===== src/rtl/fft16_pkg.sv =====
// rtl/fft16_pkg.sv - shared constants, types, twiddle ROM and bit-reverse helper for the 16-point FFT
package fft16_pkg;

  localparam int FFT_SIZE    = 16;
  localparam int WORD_SIZE   = 16;
  localparam int DATA_LENGTH = 8;
  localparam int FRACTION    = 8;
  localparam int STAGES      = 4;

  typedef struct packed {
    logic signed [WORD_SIZE-1:0] re;
    logic signed [WORD_SIZE-1:0] im;
  } cplx_t;

  typedef enum logic [1:0] {
    CAPTURE = 2'd0,
    COMPUTE = 2'd1,
    DONE    = 2'd2
  } state_t;

  // W16^k = cos(2*pi*k/16) - j*sin(2*pi*k/16), Q8.8
  localparam cplx_t [0:7] TWIDDLE = '{
    '{re:  16'sd256, im:  16'sd0  },
    '{re:  16'sd237, im: -16'sd98 },
    '{re:  16'sd181, im: -16'sd181},
    '{re:  16'sd98,  im: -16'sd237},
    '{re:  16'sd0,   im: -16'sd256},
    '{re: -16'sd98,  im: -16'sd237},
    '{re: -16'sd181, im: -16'sd181},
    '{re: -16'sd237, im: -16'sd98 }
  };

  function automatic logic [3:0] bit_reverse(input logic [3:0] a);
    return {a[0], a[1], a[2], a[3]};
  endfunction

endpackage


===== src/rtl/fft16_if.sv =====
// rtl/fft16_if.sv - sample input and flattened spectrum output bundle of the 16-point FFT core
interface fft16_if;
  import fft16_pkg::*;

  logic [DATA_LENGTH-1:0]        i_byte;
  logic                          i_byte_valid;
  logic [FFT_SIZE*WORD_SIZE-1:0] o_re;
  logic [FFT_SIZE*WORD_SIZE-1:0] o_im;
  logic                          o_fft_cycle_done;
  logic                          o_busy;

  modport master (
    output i_byte, i_byte_valid,
    input  o_re, o_im, o_fft_cycle_done, o_busy
  );

  modport slave (
    input  i_byte, i_byte_valid,
    output o_re, o_im, o_fft_cycle_done, o_busy
  );

endinterface


===== src/rtl/fft16_butterfly.sv =====
// rtl/fft16_butterfly.sv - combinational radix-2 DIT butterfly: a' = a + b*w, b' = a - b*w
// FFT16_STAGE_SCALE_EN: halve each output so the full transform is scaled by 1/16.
module fft16_butterfly
  import fft16_pkg::*;
(
  input  cplx_t a,
  input  cplx_t b,
  input  cplx_t tw,
  output cplx_t a_out,
  output cplx_t b_out
);

  logic signed [2*WORD_SIZE-1:0] t_re_full, t_im_full;
  logic signed [2*WORD_SIZE-1:0] t_re_shift, t_im_shift;
  logic signed [WORD_SIZE-1:0]   t_re, t_im;
  logic signed [WORD_SIZE:0]     s_re, s_im, d_re, d_im;
  logic                          unused_bits;

  always_comb begin
    t_re_full  = $signed(b.re) * $signed(tw.re) - $signed(b.im) * $signed(tw.im);
    t_im_full  = $signed(b.re) * $signed(tw.im) + $signed(b.im) * $signed(tw.re);
    t_re_shift = t_re_full >>> FRACTION;
    t_im_shift = t_im_full >>> FRACTION;
    t_re       = t_re_shift[WORD_SIZE-1:0];
    t_im       = t_im_shift[WORD_SIZE-1:0];

    // one guard bit so the scaled variant keeps the carry
    s_re = {a.re[WORD_SIZE-1], a.re} + {t_re[WORD_SIZE-1], t_re};
    s_im = {a.im[WORD_SIZE-1], a.im} + {t_im[WORD_SIZE-1], t_im};
    d_re = {a.re[WORD_SIZE-1], a.re} - {t_re[WORD_SIZE-1], t_re};
    d_im = {a.im[WORD_SIZE-1], a.im} - {t_im[WORD_SIZE-1], t_im};

`ifdef FFT16_STAGE_SCALE_EN
    a_out.re = s_re[WORD_SIZE:1];
    a_out.im = s_im[WORD_SIZE:1];
    b_out.re = d_re[WORD_SIZE:1];
    b_out.im = d_im[WORD_SIZE:1];
`else
    a_out.re = s_re[WORD_SIZE-1:0];
    a_out.im = s_im[WORD_SIZE-1:0];
    b_out.re = d_re[WORD_SIZE-1:0];
    b_out.im = d_im[WORD_SIZE-1:0];
`endif
  end

  assign unused_bits = ^{t_re_shift, t_im_shift, s_re, s_im, d_re, d_im};

endmodule


===== src/rtl/fft16_ofdm_core.sv =====
// rtl/fft16_ofdm_core.sv - 16-point in-place DIT FFT: capture 16 bytes, 32 butterflies, publish bins
// Per-stage scaling is selected by FFT16_STAGE_SCALE_EN inside fft16_butterfly.
module fft16_ofdm_core
  import fft16_pkg::*;
(
  input  logic   i_clk,
  input  logic   i_rst_n,
  fft16_if.slave bus
);

  localparam int STAGE_W = $clog2(STAGES);

  state_t                        state;
  logic [3:0]                    sample_cnt;
  logic [STAGE_W-1:0]            stage;
  logic [2:0]                    bf;
  cplx_t                         mem [FFT_SIZE];
  logic [3:0]                    top_idx, bot_idx;
  logic [2:0]                    tw_idx;
  cplx_t                         bf_a_out, bf_b_out;
  cplx_t                         sample_word;
  logic [FFT_SIZE*WORD_SIZE-1:0] re_q, im_q;
  logic                          done_q, busy_q;

  // butterfly bf of stage s: group bf>>s, position j = bf mod 2^s, partner at +2^s
  always_comb begin
    top_idx = '0;
    tw_idx  = '0;
    case (stage)
      2'd0:    begin top_idx = {bf, 1'b0};               tw_idx = 3'd0;             end
      2'd1:    begin top_idx = {bf[2:1], 1'b0, bf[0]};   tw_idx = {bf[0], 2'b00};   end
      2'd2:    begin top_idx = {bf[2], 1'b0, bf[1:0]};   tw_idx = {bf[1:0], 1'b0};  end
      default: begin top_idx = {1'b0, bf};               tw_idx = bf;               end
    endcase
    bot_idx = top_idx | (4'd1 << stage);
  end

  always_comb begin
    sample_word    = '0;
    sample_word.re = {bus.i_byte, {FRACTION{1'b0}}};
  end

  fft16_butterfly u_butterfly (
    .a     (mem[top_idx]),
    .b     (mem[bot_idx]),
    .tw    (TWIDDLE[tw_idx]),
    .a_out (bf_a_out),
    .b_out (bf_b_out)
  );

  always_ff @(posedge i_clk or negedge i_rst_n) begin
    if (!i_rst_n) begin
      state      <= CAPTURE;
      sample_cnt <= '0;
      stage      <= '0;
      bf         <= '0;
      for (int k = 0; k < FFT_SIZE; k++) mem[k] <= '0;
      re_q       <= '0;
      im_q       <= '0;
      done_q     <= 1'b0;
      busy_q     <= 1'b0;
    end else begin
      done_q <= 1'b0;
      case (state)
        CAPTURE: begin
          if (bus.i_byte_valid) begin
            mem[bit_reverse(sample_cnt)] <= sample_word;
            sample_cnt <= sample_cnt + 4'd1;
            if (sample_cnt == 4'd15) begin
              state  <= COMPUTE;
              busy_q <= 1'b1;
              stage  <= '0;
              bf     <= '0;
            end
          end
        end
        COMPUTE: begin
          mem[top_idx] <= bf_a_out;
          mem[bot_idx] <= bf_b_out;
          bf           <= bf + 3'd1;
          if (bf == 3'd7) begin
            stage <= stage + 1'b1;
            if (stage == STAGE_W'(STAGES - 1)) state <= DONE;
          end
        end
        DONE: begin
          for (int k = 0; k < FFT_SIZE; k++) begin
            re_q[k*WORD_SIZE +: WORD_SIZE] <= mem[k].re;
            im_q[k*WORD_SIZE +: WORD_SIZE] <= mem[k].im;
          end
          done_q <= 1'b1;
          busy_q <= 1'b0;
          state  <= CAPTURE;
        end
        default: state <= CAPTURE;
      endcase
    end
  end

  assign bus.o_re             = re_q;
  assign bus.o_im             = im_q;
  assign bus.o_fft_cycle_done = done_q;
  assign bus.o_busy           = busy_q;

endmodule


===== src/flat_wrapper.sv =====
// flat-port wrapper written by rule: the top's interface ports become plain ports
module fft16_ofdm_core_flat import fft16_pkg::*;
  (i_clk, i_rst_n, bus_i_byte, bus_i_byte_valid, bus_o_re, bus_o_im, bus_o_fft_cycle_done, bus_o_busy);
  fft16_if bus_i ();
  input  logic i_clk;
  input  logic i_rst_n;
  input wire logic [$bits(bus_i.i_byte)-1:0] bus_i_byte;
  input wire logic [$bits(bus_i.i_byte_valid)-1:0] bus_i_byte_valid;
  output wire logic [$bits(bus_i.o_re)-1:0] bus_o_re;
  output wire logic [$bits(bus_i.o_im)-1:0] bus_o_im;
  output wire logic [$bits(bus_i.o_fft_cycle_done)-1:0] bus_o_fft_cycle_done;
  output wire logic [$bits(bus_i.o_busy)-1:0] bus_o_busy;
  assign bus_i.i_byte = bus_i_byte;
  assign bus_i.i_byte_valid = bus_i_byte_valid;
  assign bus_o_re = bus_i.o_re;
  assign bus_o_im = bus_i.o_im;
  assign bus_o_fft_cycle_done = bus_i.o_fft_cycle_done;
  assign bus_o_busy = bus_i.o_busy;
  fft16_ofdm_core u_core (.i_clk(i_clk), .i_rst_n(i_rst_n), .bus(bus_i));
endmodule

===== config.mk =====
export PLATFORM = ihp-sg13g2
export DESIGN_NAME = fft16_ofdm_core_flat
export DESIGN_NICKNAME = d
export VERILOG_FILES = /design/src/rtl/fft16_pkg.sv /design/src/rtl/fft16_if.sv /design/src/rtl/fft16_butterfly.sv /design/src/rtl/fft16_ofdm_core.sv /design/src/flat_wrapper.sv
export SDC_FILE = /design/constraint.sdc
export NUM_CORES = 2
export LEC_CHECK = 0
export ABC_AREA = 1
export BUFFER_PORTS_ARGS = -buffer_cell sg13g2_buf_2
export CORE_ASPECT_RATIO = 1.2
export CORE_UTILIZATION = 40
export DETAILED_ROUTE_END_ITERATION = 16
export GPL_ROUTABILITY_DRIVEN = 0
export GPL_TIMING_DRIVEN = 0
export PLACE_DENSITY = 0.57
export RECOVER_POWER = 25
export SLEW_MARGIN = 20
export SYNTH_ARGS = -nofsm -noshare
export SYNTH_HDL_FRONTEND = slang
export SYNTH_HIERARCHICAL = 1
export SYNTH_SLANG_ARGS = --single-unit

===== constraint.sdc =====
create_clock -name i_clk -period 5.85 [get_ports i_clk]
set_clock_uncertainty 0.05 [all_clocks]
set_input_delay 0.2925 -clock i_clk [delete_from_list [all_inputs] [get_ports i_clk]]
set_output_delay 0.2925 -clock i_clk [all_outputs]
set_load 0.03 [all_outputs]

* Word-level counts from Yosys, hierarchy flattened
Memory sizes are Yosys's and may differ from the RTL's. Cells that the tools add are included.
Storage, ports and cells: bits in read-only memories 256, memories kept 1, register bits 1037, output and inout bits 514, input bits 11
Operators by class: muxes and demuxes 37, shifts and indexed selects 1, magnitude comparators 7, reductions and logical operators 13, add/subtract/negate cells 9, $mul 4, bitwise gates (word level) 5, equal/unequal tests 11
Memory list:
- (no name shown) | words 8, bits a word 32, read ports 1, clocked after memory_dff 0, wr ports 0, line fft16_ofdm_core.sv:46 | .tw (TWIDDLE[tw_idx]),
Operators with widths (number):
- bitwise mux 512 bit | 3
- case mux 512 bit (2 select lines) | 1
- 2-to-1 mux 512 bit | 1
- demux 32 bit (select 4 bit) | 3
- 2-to-1 mux 32 bit | 9
- binary-select mux 32 bit (select 4 bit) | 2
- multiplier 16 x 16 -> 24 bit | 4
- adder 16 bit | 2
- subtractor 16 bit | 2
- adder 24 bit | 1
- subtractor 24 bit | 1
- >= comparator 5 bit, second input constant | 3
- < comparator 5 x 1 -> 1 bit, second input constant | 3
- inverter 4 -> 5 bit | 3
- 2-to-1 mux 2 bit | 7
- case mux 4 bit (3 select lines) | 1
- case mux 3 bit (3 select lines) | 1
- case mux 2 bit (2 select lines) | 2
- AND reduction 4 bit | 2
- equality test 2 bit, second input constant | 3
- 2-to-1 mux 3 bit | 2
- inequality test 2 x 1 -> 1 bit, second input constant | 3
- case mux 3 bit (2 select lines) | 1
- AND reduction 3 bit | 2
- 17 further kinds | 25

* Longest topological paths before layout
depth after elaboration 13, depth in mapped cells 90, depth with buffers taken out 79

* Hierarchy
Netlist, hierarchy kept.
Modules (own cells, without submodules):
- fft16_ofdm_core | times used 1, cells an instance 6988, sequential area each 50801.4 um^2, area each 101454.1 um^2
- fft16_butterfly | times used 1, cells an instance 7005, sequential area each 0.0 um^2, area each 70322.3 um^2

* Worst setup path before layout
OpenSTA, ideal clock, no wires.
kind flip-flop to flip-flop, from register u_core.stage[1], to register u_core/mem[383] (netlist name), stages on the path, launching flop included 62, period minus slack after synthesis 5752 ps, data required time 5673 ps, data arrival time 5575 ps, path slack 98 ps, path through dfrbpq_1 buf_16 inv_8 nand2_1 nand2_2 inv_1 nand2_1 nand2_1 buf_2 buf_8 buf_2 nor2_1 nor2_1 nor2_1 nor2_1 nand2_1 buf_8 buf_16 (+26 left out) o21ai_1 xor2_1 xnor2_1 nand3_1 nand2_2 nand2_2 nand2_2 nand2_2 nand2_1 nand2_1 nand2_1 nand2_1 inv_1 buf_4 nand2_1 nand3_1 nand2_1 o21ai_1
RTL lines:
- from (decl) | line fft16_ofdm_core.sv:15 | logic [STAGE_W-1:0] stage;
- from (signal assigned) | line fft16_ofdm_core.sv:82 | stage <= stage + 1'b1;
- to (signal, indexed assignment) | line fft16_ofdm_core.sv:67 | mem[bit_reverse(sample_cnt)] <= sample_word;
- to (signal, indexed assignment) | line fft16_ofdm_core.sv:78 | mem[top_idx] <= bf_a_out;
- to (signal, indexed assignment) | line fft16_ofdm_core.sv:79 | mem[bot_idx] <= bf_b_out;
- to (decl) | line fft16_ofdm_core.sv:17 | cplx_t mem [FFT_SIZE];

==> impl_metrics.prom <==
# TYPE chip_impl_metric gauge
chip_impl_metric{name="ys_warn_count",unit=""} 5
chip_impl_metric{name="gr-total-overflow",unit=""} 0
chip_impl_info{name="cts.root.buffer_cell",value="sg13g2_buf_16"} 1
chip_impl_metric{name="dieWidth",unit="um"} 633
chip_impl_metric{name="timing_worst_slew_pin_value",unit="ns"} 0.801
chip_impl_metric{name="post-route-drc-count",unit=""} 0
chip_impl_metric{name="synth_top_area_share",unit=""} 0.296
chip_impl_metric{name="wl_metal3",unit="um"} 277000
chip_impl_metric{name="netlist_area",unit="sq um"} 172000
chip_impl_info{name="worstReg2RegStart",value="u_core/stage[1]"} 1
chip_impl_metric{name="critical_path.max_stage_delay",unit="ns"} 0.35
chip_impl_metric{name="wire_length_of_the_first_global_routing_pass",unit="um"} 956000
chip_impl_metric{name="design.portCount",unit=""} 525
chip_impl_info{name="timing.critical_path.slowest_stage_cell",value="sg13g2_buf_1"} 1
chip_impl_metric{name="worst_slew_margin_rel",unit=""} 0.681
chip_impl_metric{name="finalHoldWorstSlack",unit="ns"} 0.236
chip_impl_metric{name="buffers_on_ports",unit=""} 524
chip_impl_info{name="failed_checks",value="fanout limit, setup timing"} 1
chip_impl_metric{name="clk-insertion-delay-late",unit="ns"} 0.45
chip_impl_info{name="setup.worst_path.class",value="reg -> reg"} 1
chip_impl_info{name="min-delay-path-class",value="reg -> reg"} 1
chip_impl_info{name="synth_top_cells_by_count",value="3253 x sg13g2_nand2_1, 1797 x sg13g2_nor2_1, 1143 x sg13g2_inv_1, 1037 x sg13g2_dfrbpq_1, 947 x sg13g2_a21oi_1"} 1
chip_impl_metric{name="layout-area-overhead-vs-synth",unit="%"} 18.8
chip_impl_metric{name="max_fanout_violation_count",unit=""} 3
chip_impl_metric{name="clock_tree.htree_level_count",unit=""} 5
chip_impl_metric{name="finalInstanceArea",unit="sq um"} 204000
chip_impl_info{name="critical_path_capture_point_type",value="flop"} 1
chip_impl_info{name="cp-startpoint",value="u_core/stage[1]"} 1
chip_impl_info{name="worst_hold_path_startpoint",value="u_core/mem[362]"} 1
chip_impl_metric{name="drt-total-wl",unit="um"} 737000
chip_impl_metric{name="first_global_vias",unit=""} 97598
chip_impl_metric{name="cap_viol_max_count",unit=""} 0
chip_impl_metric{name="cts_buffers",unit=""} 179
chip_impl_info{name="post-synth-top-count-cell",value="sg13g2_nand2_1"} 1
chip_impl_metric{name="clk_transition_reported_paths",unit="ns"} 0.03
chip_impl_metric{name="dp_hpwl",unit="um"} 617000
chip_impl_metric{name="critical_path_peak_fanout",unit=""} 8
chip_impl_metric{name="tritoncts_num_sinks",unit=""} 1037
chip_impl_metric{name="maximum_number_of_pins_on_one_net_before_global_route_repair",unit=""} 17
chip_impl_metric{name="totalNegativeSetupSlack",unit="ns"} -446.71
chip_impl_info{name="top_layer",value="Metal5"} 1
chip_impl_metric{name="postSynthCellCount",unit=""} 13993
chip_impl_metric{name="avgRoutedWirePerCell",unit="um"} 45.4
chip_impl_metric{name="synth_cell_types",unit=""} 33
chip_impl_info{name="largest_area_contributor_in_the_synthesized_netlist",value="sg13g2_dfrbpq_1"} 1
chip_impl_metric{name="layout_worst_path_cycle_share",unit=""} 1.26
chip_impl_metric{name="syn-mean-instance-area",unit="sq um"} 12.3
chip_impl_metric{name="hold_viol",unit=""} 0
chip_impl_metric{name="routed-via-count",unit=""} 110023
chip_impl_metric{name="die-height",unit="um"} 753
chip_impl_metric{name="ys_seq_area_frac",unit=""} 0.296
chip_impl_metric{name="setup-violations-final",unit=""} 468
chip_impl_metric{name="yosys_register_bits",unit=""} 1037
chip_impl_metric{name="maxSlewViolCount",unit=""} 0
chip_impl_metric{name="drive_gt1_frac",unit=""} 0.150
chip_impl_metric{name="fmax",unit="GHz"} 0.135
chip_impl_info{name="critPathLaunchType",value="flop"} 1
chip_impl_metric{name="initial_standard_cell_utilization_of_the_core",unit=""} 0.402
chip_impl_metric{name="nets",unit=""} 16239
chip_impl_metric{name="drt_first_iter_violations",unit=""} 13001
chip_impl_metric{name="final.min_clock_period",unit="ns"} 7.38
chip_impl_metric{name="worst-endpoint-arrival",unit="ns"} 7.64
chip_impl_metric{name="max_buffers_root_to_sink",unit=""} 4
chip_impl_metric{name="die_area",unit="sq um"} 477000
chip_impl_info{name="status",value="finished, violations left"} 1
chip_impl_metric{name="fp-row-count",unit=""} 189
chip_impl_metric{name="net_count_after_synthesis",unit=""} 14004
chip_impl_metric{name="drt_antenna_net_count",unit=""} 0
chip_impl_metric{name="antenna_found_initial",unit=""} 16
chip_impl_metric{name="postLayoutSetupSlackWorst",unit="ns"} -1.53
chip_impl_info{name="rsz0062_at_grt",value="yes"} 1
chip_impl_metric{name="fp.coreArea",unit="sq um"} 427000
chip_impl_info{name="synth-main-ff-cell",value="sg13g2_dfrbpq_1"} 1
chip_impl_metric{name="wl_metal2",unit="um"} 299000
chip_impl_metric{name="post-route-util",unit=""} 0.478
chip_impl_metric{name="total_routing_resource_utilization_after_global_routing",unit=""} 0.190
chip_impl_metric{name="post_dp_cell_area",unit="sq um"} 183000
chip_impl_info{name="post_synth_main_area_contributors",value="sg13g2_dfrbpq_1 30%, sg13g2_nand2_1 14%, sg13g2_xor2_1 7.6%"} 1
chip_impl_metric{name="firstDrtPassIters",unit=""} 7
chip_impl_metric{name="worst-endpoint-required",unit="ns"} 6.11
chip_impl_info{name="cp_common_cell",value="sg13g2_buf_1"} 1
chip_impl_metric{name="routed-wl-metal4",unit="um"} 150000
chip_impl_metric{name="nWellTaps",unit=""} 0
chip_impl_metric{name="vias_per_cell",unit=""} 6.78
chip_impl_info{name="cts_tree",value="done"} 1
worst max-delay path: cells and delay by family (launching register included):
family | cells | cell delay, ns
AOI/OAI and AO/OA | 4 | 0.46
xor gates and xnor gates | 1 | 0.24
buffers and inverters | 48 | 4.15
DFF | 1 | 0.21
and+or+nand+nor | 29 | 2.14
sequential cells by signal (all words and copies together), names as in the netlist:
name / count
u_core/mem: 512
u_core/bus.o_busy: 1
u_core/stage: 2
u_core/bus.o_re: 256
u_core/bf: 3
u_core/state: 2
u_core/bus.o_fft_cycle_done: 1
u_core/bus.o_im: 256
u_core/sample_cnt: 4
metal layers:
metal / up-vias / GRT usage
Metal5: - / 0.00471
Metal4: 1120 / 0.0952
Metal3: 8225 / 0.264
Metal2: 51391 / 0.418
Metal1: 49287 / -
worst paths after layout:
check,endpoint,slack (ns),cells past startpoint
max,u_core/mem[142],-1.53,82
min,u_core/mem[362],0.24,2
max reg2reg,u_core/mem[142],-1.53,82
min reg2reg,u_core/mem[362],0.24,2
max in group asynchronous,u_core/mem[286],3.65,6
min in group asynchronous,u_core/mem[473],0.91,3
cell type report:
type | count | area [sq um]
Fill cell | 26543 | 223000
Multi-Input combinational cell | 10735 | 103000
Sequential cell | 1037 | 50800
Timing Repair Buffer | 2067 | 20500
Buffer | 987 | 14700
Clock buffer | 182 | 8230
Inverter | 1220 | 7010
Antenna cell | 9 | 49.0
Tie cell | 1 | 7.26
cells in the final DEF, fill, tap and decap left out, types with 22 or more instances in the layout:
master           count
sg13g2_o21ai_1     375
sg13g2_nand2b_1    197
sg13g2_inv_1      1118
sg13g2_nand2_1    3046
sg13g2_a21o_1      210
sg13g2_inv_4        22
sg13g2_inv_2        72
sg13g2_nor2b_1     230
sg13g2_nor2_2      106
sg13g2_mux2_1      140
sg13g2_buf_4       240
sg13g2_dfrbpq_1   1035
sg13g2_a22oi_1     532
sg13g2_xor2_1      905
sg13g2_buf_8       349
sg13g2_buf_1      1604
sg13g2_a21oi_2      59
sg13g2_a21oi_1     922
sg13g2_nor2b_2      38
sg13g2_nand3_1     665
sg13g2_and2_1      240
sg13g2_nor2_1     1713
sg13g2_buf_16      291
sg13g2_buf_2       751
sg13g2_xnor2_1     807
sg13g2_nand2_2     468
repair_timing:
| action | in CTS | in global routing |
|---|---|---|
| hold endpoints to repair | 1 | 0 |
| setup buffers | 494 | 239 |
| resized for setup | 962 | 400 |
| setup endpoints to repair | 512 | 510 |
| pin swaps | 263 | 381 |
| hold buffers | 1 | 0 |
logic make-up (layout without fill, tap and decap cells):
kind of cell    after synthesis  in the layout  share of synthesized area
compound gates             2099           2099                      0.122
xor+xnor                   1712           1712                      0.145
buf+inv                    2220           4456                      0.114
flops                      1037           1037                      0.296
mux                         140            140                     0.0148
other cells                   1             10                  0.0000423
simple gates               6784           6784                      0.309
metrics by stage:
stage | instances | setup slack, ns
final | 16238 | -1.53
after global routing | 16234 | -2.03
after CTS | 16023 | -1.25
after detailed placement | 15356 | -4.28
after global placement | 14517 | -9.19
after floorplan | 13993 | 0.0980
Power is not shown: default switching activity piles up to over one toggle a cycle in this logic, so the estimate is an artifact.
